## src/rtl/cfg_mgmt_access_arb.sv

```systemverilog
// ---------------------------------------------------------------------------
// cfg_mgmt_access_arb
//
// Purpose: shares one PCIe core cfg_mgmt port between NUM_REQ requesters.
// Requests are granted round-robin. Each granted access drives one read or
// write strobe to the core and waits for cfg_mgmt_read_write_done, bounded
// by TIMEOUT_CYC cycles. A single-cycle response then goes back to the
// owning requester, followed by GAP_CYC idle cycles.
//
// Optional feature macro: CFG_MGMT_RETRY_EN
//   When it is defined, a timed-out access is retried up to MAX_RETRY times.
//   Between attempts the strobe is low for exactly one cycle. When it is
//   undefined, the first timeout is final.
//
// Ports:
//   user_clk, user_reset          clock and asynchronous active-high reset
//   req_valid/req_ready           per-channel request and one-cycle accept pulse
//   req_write/req_type1           per-channel access kind
//   req_addr/req_wdata/req_be     packed per-channel fields; channel i is
//                                 held at [i*W +: W]
//   rsp_valid/rsp_rdata/rsp_err   one-cycle response to the owning channel
//   cfg_mgmt_*                    core-side cfg_mgmt interface
//   busy                          high whenever the engine is not idle
//   timeout_count                 saturating count of final timeouts
// ---------------------------------------------------------------------------
module cfg_mgmt_access_arb #(
    parameter int NUM_REQ     = 4,
    parameter int ADDR_W      = 10,
    parameter int TIMEOUT_CYC = 256,
    parameter int GAP_CYC     = 2,
    parameter int MAX_RETRY   = 2
) (
    input  logic                      user_clk,
    input  logic                      user_reset,
    input  logic [NUM_REQ-1:0]        req_valid,
    output logic [NUM_REQ-1:0]        req_ready,
    input  logic [NUM_REQ-1:0]        req_write,
    input  logic [NUM_REQ-1:0]        req_type1,
    input  logic [NUM_REQ*ADDR_W-1:0] req_addr,
    input  logic [NUM_REQ*32-1:0]     req_wdata,
    input  logic [NUM_REQ*4-1:0]      req_be,
    output logic [NUM_REQ-1:0]        rsp_valid,
    output logic [31:0]               rsp_rdata,
    output logic                      rsp_err,
    output logic [ADDR_W-1:0]         cfg_mgmt_addr,
    output logic                      cfg_mgmt_write,
    output logic [31:0]               cfg_mgmt_write_data,
    output logic [3:0]                cfg_mgmt_byte_enable,
    output logic                      cfg_mgmt_read,
    output logic                      cfg_mgmt_type1_cfg_reg_access,
    input  logic [31:0]               cfg_mgmt_read_data,
    input  logic                      cfg_mgmt_read_write_done,
    output logic                      busy,
    output logic [15:0]               timeout_count
);

    localparam int PTR_W   = (NUM_REQ > 1) ? $clog2(NUM_REQ) : 1;
    localparam int CNT_W   = $clog2(TIMEOUT_CYC);
    localparam int GAP_W   = (GAP_CYC > 1) ? $clog2(GAP_CYC) : 1;
    localparam int RETRY_W = (MAX_RETRY > 0) ? $clog2(MAX_RETRY + 1) : 1;

    typedef enum logic [2:0] {S_IDLE, S_WAIT, S_RESP, S_GAP, S_RETRY} state_t;

    state_t            state_reg;
    logic [PTR_W-1:0]  rr_ptr_reg;   // first channel to search next time (last_grant+1)
    logic [PTR_W-1:0]  grant_reg;
    logic [CNT_W-1:0]  wait_cnt_reg;
    logic [GAP_W-1:0]  gap_cnt_reg;

    logic [ADDR_W-1:0] addr_ch  [NUM_REQ];
    logic [31:0]       wdata_ch [NUM_REQ];
    logic [3:0]        be_ch    [NUM_REQ];

    genvar gi;
    generate
        for (gi = 0; gi < NUM_REQ; gi++) begin : g_unpack
            assign addr_ch[gi]  = req_addr[gi*ADDR_W +: ADDR_W];
            assign wdata_ch[gi] = req_wdata[gi*32 +: 32];
            assign be_ch[gi]    = req_be[gi*4 +: 4];
        end
    endgenerate

    // Round-robin pick: scan from rr_ptr_reg upwards with wrap-around. The loop
    // runs backwards so that the match closest to the pointer is written last.
    logic [PTR_W-1:0] grant_idx;
    logic             grant_found;
    logic [PTR_W:0]   idx_wide;
    logic [PTR_W-1:0] idx;

    always_comb begin
        grant_idx   = '0;
        grant_found = 1'b0;
        idx_wide    = '0;
        idx         = '0;
        for (int i = NUM_REQ - 1; i >= 0; i--) begin
            idx_wide = {1'b0, rr_ptr_reg} + (PTR_W+1)'(i);
            if (idx_wide >= (PTR_W+1)'(NUM_REQ))
                idx_wide = idx_wide - (PTR_W+1)'(NUM_REQ);
            idx = idx_wide[PTR_W-1:0];
            if (req_valid[idx]) begin
                grant_idx   = idx;
                grant_found = 1'b1;
            end
        end
    end

    logic [PTR_W-1:0] next_ptr;
    assign next_ptr = (int'(grant_idx) == NUM_REQ - 1) ? '0 : grant_idx + 1'b1;

    logic accept;
    assign accept = (state_reg == S_IDLE) && grant_found && !user_reset;

    logic done_hit, timeout_hit, retry_left;
    assign done_hit    = (state_reg == S_WAIT) && cfg_mgmt_read_write_done;
    assign timeout_hit = (state_reg == S_WAIT) && !cfg_mgmt_read_write_done &&
                         (wait_cnt_reg == CNT_W'(TIMEOUT_CYC - 1));

`ifdef CFG_MGMT_RETRY_EN
    logic [RETRY_W-1:0] retry_cnt_reg;
    logic               op_write_reg;   // direction to re-assert on a retry

    assign retry_left = (retry_cnt_reg != RETRY_W'(MAX_RETRY));

    always_ff @(posedge user_clk or posedge user_reset) begin
        if (user_reset) begin
            retry_cnt_reg <= '0;
            op_write_reg  <= 1'b0;
        end else if (accept) begin
            retry_cnt_reg <= '0;
            op_write_reg  <= req_write[grant_idx];
        end else if (timeout_hit && retry_left) begin
            retry_cnt_reg <= retry_cnt_reg + 1'b1;
        end
    end
`else
    assign retry_left = 1'b0;
`endif

    // Accept and response pulses are decoded from the registered state and grant.
    always_comb begin
        req_ready = '0;
        rsp_valid = '0;
        if (accept)
            req_ready[grant_idx] = 1'b1;
        if (state_reg == S_RESP)
            rsp_valid[grant_reg] = 1'b1;
    end

    assign busy = (state_reg != S_IDLE);

    always_ff @(posedge user_clk or posedge user_reset) begin
        if (user_reset) begin
            state_reg                     <= S_IDLE;
            rr_ptr_reg                    <= '0;
            grant_reg                     <= '0;
            wait_cnt_reg                  <= '0;
            gap_cnt_reg                   <= '0;
            rsp_rdata                     <= '0;
            rsp_err                       <= 1'b0;
            cfg_mgmt_addr                 <= '0;
            cfg_mgmt_write                <= 1'b0;
            cfg_mgmt_write_data           <= '0;
            cfg_mgmt_byte_enable          <= '0;
            cfg_mgmt_read                 <= 1'b0;
            cfg_mgmt_type1_cfg_reg_access <= 1'b0;
            timeout_count                 <= '0;
        end else begin
            case (state_reg)
                S_IDLE: begin
                    if (grant_found) begin
                        grant_reg                     <= grant_idx;
                        rr_ptr_reg                    <= next_ptr;
                        cfg_mgmt_addr                 <= addr_ch[grant_idx];
                        cfg_mgmt_write_data           <= wdata_ch[grant_idx];
                        cfg_mgmt_byte_enable          <= be_ch[grant_idx];
                        cfg_mgmt_type1_cfg_reg_access <= req_type1[grant_idx];
                        cfg_mgmt_write                <= req_write[grant_idx];
                        cfg_mgmt_read                 <= !req_write[grant_idx];
                        wait_cnt_reg                  <= '0;
                        state_reg                     <= S_WAIT;
                    end
                end
                S_WAIT: begin
                    // done takes priority over a timeout seen in the same cycle
                    if (done_hit) begin
                        cfg_mgmt_write       <= 1'b0;
                        cfg_mgmt_read        <= 1'b0;
                        cfg_mgmt_addr        <= '0;
                        cfg_mgmt_byte_enable <= '0;
                        cfg_mgmt_write_data  <= '0;
                        rsp_rdata            <= cfg_mgmt_read ? cfg_mgmt_read_data : 32'd0;
                        rsp_err              <= 1'b0;
                        state_reg            <= S_RESP;
                    end else if (timeout_hit) begin
                        cfg_mgmt_write <= 1'b0;
                        cfg_mgmt_read  <= 1'b0;
                        wait_cnt_reg   <= '0;
                        if (retry_left) begin
                            // fields stay in place for the next attempt
                            state_reg <= S_RETRY;
                        end else begin
                            cfg_mgmt_addr        <= '0;
                            cfg_mgmt_byte_enable <= '0;
                            cfg_mgmt_write_data  <= '0;
                            rsp_rdata            <= 32'hFFFF_FFFF;
                            rsp_err              <= 1'b1;
                            if (timeout_count != 16'hFFFF)
                                timeout_count <= timeout_count + 16'd1;
                            state_reg <= S_RESP;
                        end
                    end else begin
                        wait_cnt_reg <= wait_cnt_reg + 1'b1;
                    end
                end
`ifdef CFG_MGMT_RETRY_EN
                S_RETRY: begin
                    cfg_mgmt_write <= op_write_reg;
                    cfg_mgmt_read  <= !op_write_reg;
                    wait_cnt_reg   <= '0;
                    state_reg      <= S_WAIT;
                end
`endif
                S_RESP: begin
                    gap_cnt_reg <= '0;
                    state_reg   <= (GAP_CYC == 0) ? S_IDLE : S_GAP;
                end
                S_GAP: begin
                    if (gap_cnt_reg == GAP_W'(GAP_CYC - 1))
                        state_reg <= S_IDLE;
                    else
                        gap_cnt_reg <= gap_cnt_reg + 1'b1;
                end
                default: state_reg <= S_IDLE;
            endcase
        end
    end

endmodule
```

## config.mk

```make
export PLATFORM = ihp-sg13g2
export DESIGN_NAME = cfg_mgmt_access_arb
export DESIGN_NICKNAME = d
export VERILOG_FILES = /design/src/rtl/cfg_mgmt_access_arb.sv
export SDC_FILE = /design/constraint.sdc
export NUM_CORES = 1
export LEC_CHECK = 0
export BUFFER_PORTS_ARGS = -buffer_cell sg13g2_buf_2
export CORE_MARGIN = 25
export CORE_UTILIZATION = 34
export DETAILED_ROUTE_END_ITERATION = 8
export PLACE_DENSITY_LB_ADDON = 0.2
export SLEW_MARGIN = 20
export SYNTH_ARGS = -nofsm -noshare
export SYNTH_HDL_FRONTEND = slang
export SYNTH_SLANG_ARGS = --single-unit
```

## constraint.sdc

```tcl
create_clock -name user_clk -period 6.4 [get_ports user_clk]
set_input_delay 0.64 -clock user_clk [delete_from_list [all_inputs] [get_ports user_clk]]
set_output_delay 0.64 -clock user_clk [all_outputs]
set_load 0.05 [all_outputs]
```

==> Word level (Yosys, flattened, before mapping) <==
Index checks and enable logic that the tools add are counted.
{ "totals": {"register_bits": 114, "inputBits": 231, "output_inout_bits": 107, "word_cells": 145} }
{ "op_classes": {"n_addsub": 11, "n_lt_le_gt_ge": 13, "eq_ne": 10, "mux": 74, "bitwise_logic": 2, "reduce_logical": 21} }
{ "op_table": {"columns": ["cell", "count"], "rows": [
  ["$mux 32", 8],
  ["$bmux 32 s2", 1],
  ["$pmux 32 s2", 1],
  ["$mux 10", 5],
  ["$mux 4", 7],
  ["$mux 8", 3],
  ["$bmux 10 s2", 1],
  ["$pmux 10 s2", 1],
  ["$mux 1", 19],
  ["$lt 2x3->1 const B", 6],
  ["$mux 2", 9],
  ["$add 16x1->16 const B", 1],
  ["$ne 16x16->1 const B", 1],
  ["$pmux 8 s2", 1],
  ["$bmux 1 s2", 6],
  ["$ge 3x3->1 const B", 4],
  ["$mux 3", 4],
  ["$pmux 3 s4", 1],
  ["$reduce_and 3->1", 3],
  ["$add 8x1->8 const B", 1],
  ["$bmux 4 s2", 1],
  ["$eq 8x8->1 const B", 1],
  ["$pmux 4 s2", 1],
  ["$sub 2x1->2 const B", 4],
  ["other kinds (22)", 41]
]} }

==> Longest topological paths before layout <==
{ "depth": {"word_depth": 15, "depth_mapped": 9, "depth_no_buf": 5} }

==> Least setup slack after synthesis <==
Ideal clock, no wire load.
{ "synth_timing": {"path_type": "input to output", "startpoint": "input port req_valid[3]", "endpoint": "output port req_ready[0]", "arrival_ns": 1.989, "required_time_ns": 5.760, "slack_ns": 3.771, "stages": 8, "n_path_buf": 4, "cell_sequence": "buf_2 > or2_1 > nand4_1 > buf_2 > buf_4 > buf_1 > nand2_1 > nor4_1"} }
{ "synth_between": {"elab_chain_len": 11, "elab_cells_between_ends": 24, "cone_classes": "2 x order compare; 19 x mux; 3 x reduce/logical"} }
{ "synth_lines": {"columns": ["element", "line", "source"], "rows": [
  ["start: declaration", "35", "input logic [NUM_REQ-1:0] req_valid,"],
  ["$bmux 1 s2", "100", "if (req_valid[idx]) begin"],
  ["$mux 1 (implied by the code)", "100", null],
  ["$mux 2 (4 in series)", "100", null],
  ["$lt 2x3->1 (implied by the code) / $ge 2x1->1 (equally long branches)", "144", "req_ready[grant_idx] = 1'b1;"],
  ["$logic_and 1x1->1 (implied by the code)", "144", null],
  ["$mux 1 (implied by the code)", "144", null],
  ["$demux 1 s2", "144", null],
  ["$mux 4 *", "143", "if (accept)"],
  ["end: declaration", "36", "output logic [NUM_REQ-1:0] req_ready,"]
]} }
Every way passes the cells marked *; elsewhere a longest branch is shown, timed or not. The select of a mux whose other input is x is not followed.

==> Worst setup path after layout <==
{ "layout_timing": {"startpoint": "input port req_valid[0]", "endpoint": "output port req_ready[1]"} }
Same word-level chain as after synthesis.

==> qor.yml <==
outcome: "finished with violations"
violations: "fanout limit"
synth_commonest_cells: "172 x o21ai_1, 113 x dfrbpq_1, 108 x nand3_1"
rows: 51
drv_cap: 0
die_w_um: 245.1
wl_metal2_um: 20010
r2r_cells: 9
floorplan.initialDensity_pct: 34.54
drv_fanout: 1
maxSlewHeadroom_pct: 66.46
core_area_um2: 37480
start_kind: "primary input"
synth_seq_area_share_pct: 42.76
hold_class: "reg2reg"
power_density_nw_per_um2: 217.7
clock_skew_ns: 0.01198
fmax_ghz: 0.3585
endpoint: "req_ready[1]"
grt_setup_unrepaired: "no"
avgViaCountPerCell: 6.090
numPortBuffers: 337
vias: 7868
final_layout_size_suffix_gt1_share_pct: 30.19
first_iter_violations: 495
cts.clk_slew.worst_paths_ns: 0.02
setup_viol: 0
tap_cells: 0
cts_buffers: 49
synth_nets: 1089
cts_setup_buffers: 0
clock-sinks: 113
antenna_left: 0
r2r_setup_slack_ns: 4.13
layout.nets: 1510
grtUsageTotal_pct: 9.077
grt_max_degree: 17
cts_resized: 0
fin_tns_setup_ns: 0
area_growth_pct: 35.46
ctsHoldBuffers: 0
ys_ff_latch: 113
antenna_found_initial: 0
yosysMostFrequentCell: "o21ai_1"
grt_pass1_vias: 8202
tritoncts: "built"
critPathCaptureType: "primary output"
finalWorstSetupSlack_ns: 3.611
synth_area_leaders: "dfrbpq_1 43%, o21ai_1 12%, nand3_1 7.6%"
reg2reg_to: "cfg_mgmt_write_data[5]"
power.leakage_nw: 1342
synthFlopType: "dfrbpq_1"
max-clock-path-buffers: 3
startpoint: "req_valid[0]"
fp.dieArea_um2: 60090
ioPinCount: 338
totalWireLength_um: 42520
multi_input_area_um2: 6296
wl_metal4_um: 1098
hold_viol: 0
critical_path_class: "in2out"
clockRootBuffer: "buf_8"
crit_required_ns: 5.76
place_ws_ns: 3.573
insertion_delay_ns: 0.37
fin_crit_ns: 2.789
cp.arrival_ns: 2.15
synth_top_area_cell: "dfrbpq_1"
drc: 0
register_area_um2: 5536
grt.overflow.total: 0
antenna_cells: 0
ys_warn_count: 1
synth_top_area_share_pct: 42.76
fillers: 2372
drt_pre_antenna_iters: 5
wl_per_cell_um: 32.91
die_h_um: 245.1
tightest_slew_ns: 0.8410
dp_hpwl_um: 35780
syn-cell-area_um2: 12950
reg.largest.list: "cfg_mgmt_write_data x32, rsp_rdata x32, timeout_count x16"
drv_slew: 0
max-vdd-ir-drop_v: 0.004439
worst-path-max-fanout: 8
synthesis.instances: 858
htree_levels: 5
wl_metal3_um: 21410
syn_area_per_cell_um2: 15.09
finalCritPeriodShare_pct: 43.58
synthDistinctLibCells: 33
gp_congestion: 0.6166
worstReg2RegStart: "rr_ptr_reg[0]"
grt_pass1_wl_um: 61600
cells by family after synthesis:
| logic type | count (synthesis) | share of synthesized area, % |
|---|---|---|
| flops | 113 | 42.76 |
| buf+inv | 116 | 8.605 |
| xor+xnor | 15 | 1.682 |
| compound gates | 279 | 21.70 |
| mux | 7 | 0.9811 |
| simple gates | 328 | 24.27 |
critical path, cell delays in order:
cell,delay [ns]
buf_2,0.07
nor2b_1,0.09
nor4_1,0.67
nor2_1,0.29
nor4_1,0.18
buf_2,0.20
power breakdown:
part / internal (mW) / switching (mW)
Combinational: 0.457 / 0.936
Sequential: 1.29 / 0.0902
Clock: 0.747 / 0.295
Total: 2.49 / 1.32
routing by layer:
layer   share of wire (%)  GRT usage, %  up-vias
Metal5                  0             0        -
Metal4                2.6        0.1558        0
Metal3                 50         16.24      163
Metal2                 47         20.27     3646
Metal1                  -             -     4059
worst min-delay path by stage:
| stage | startpoint | endpoint | slack [ns] | depth (start not counted) |
|---|---|---|---|---|
| after floorplan | grant_reg[0] | grant_reg[0] | 0.28 | 2 |
| after global placement | timeout_count[3] | timeout_count[3] | 0.28 | 1 |
| after detailed placement | timeout_count[10] | timeout_count[10] | 0.29 | 1 |
| after CTS | timeout_count[10] | timeout_count[10] | 0.29 | 1 |
| after global routing | timeout_count[10] | timeout_count[10] | 0.30 | 1 |
| final | timeout_count[10] | timeout_count[10] | 0.29 | 1 |
cell usage in the layout, fill, tap and decap left out, types with 26 or more instances in the layout:
cell type    n
buf_2      337
o21ai_1    172
buf_1      138
or3_1       48
buf_8       33
nand3_1    108
inv_1       26
nand2_1     49
dfrbpq_1   113
a221oi_1    48
a21oi_1     54
and2_1      52
through the flow:
stage	area, um2	total power [mW]	cells	utilization [%]	hold slack, ns
after floorplan	12950	2.387	858	-	0.2839
after global placement	15950	2.775	1228	42.56	0.2835
after detailed placement	15950	2.784	1228	42.56	0.2877
after CTS	17540	3.833	1292	46.79	0.2939
after global routing	17540	4.013	1292	46.79	0.3026
final	17540	3.817	1292	46.79	0.2935
final cells by class:
class                   instances  share of cell area (%)
multi-input cells             629                   35.90
flip-flops and latches        113                   31.57
repair buffers                475                   23.15
clock buffers                  49                   8.577
clock inverters                15                  0.4656
inverters                      11                  0.3414
Note: power is estimated with default switching activity, not from simulation.
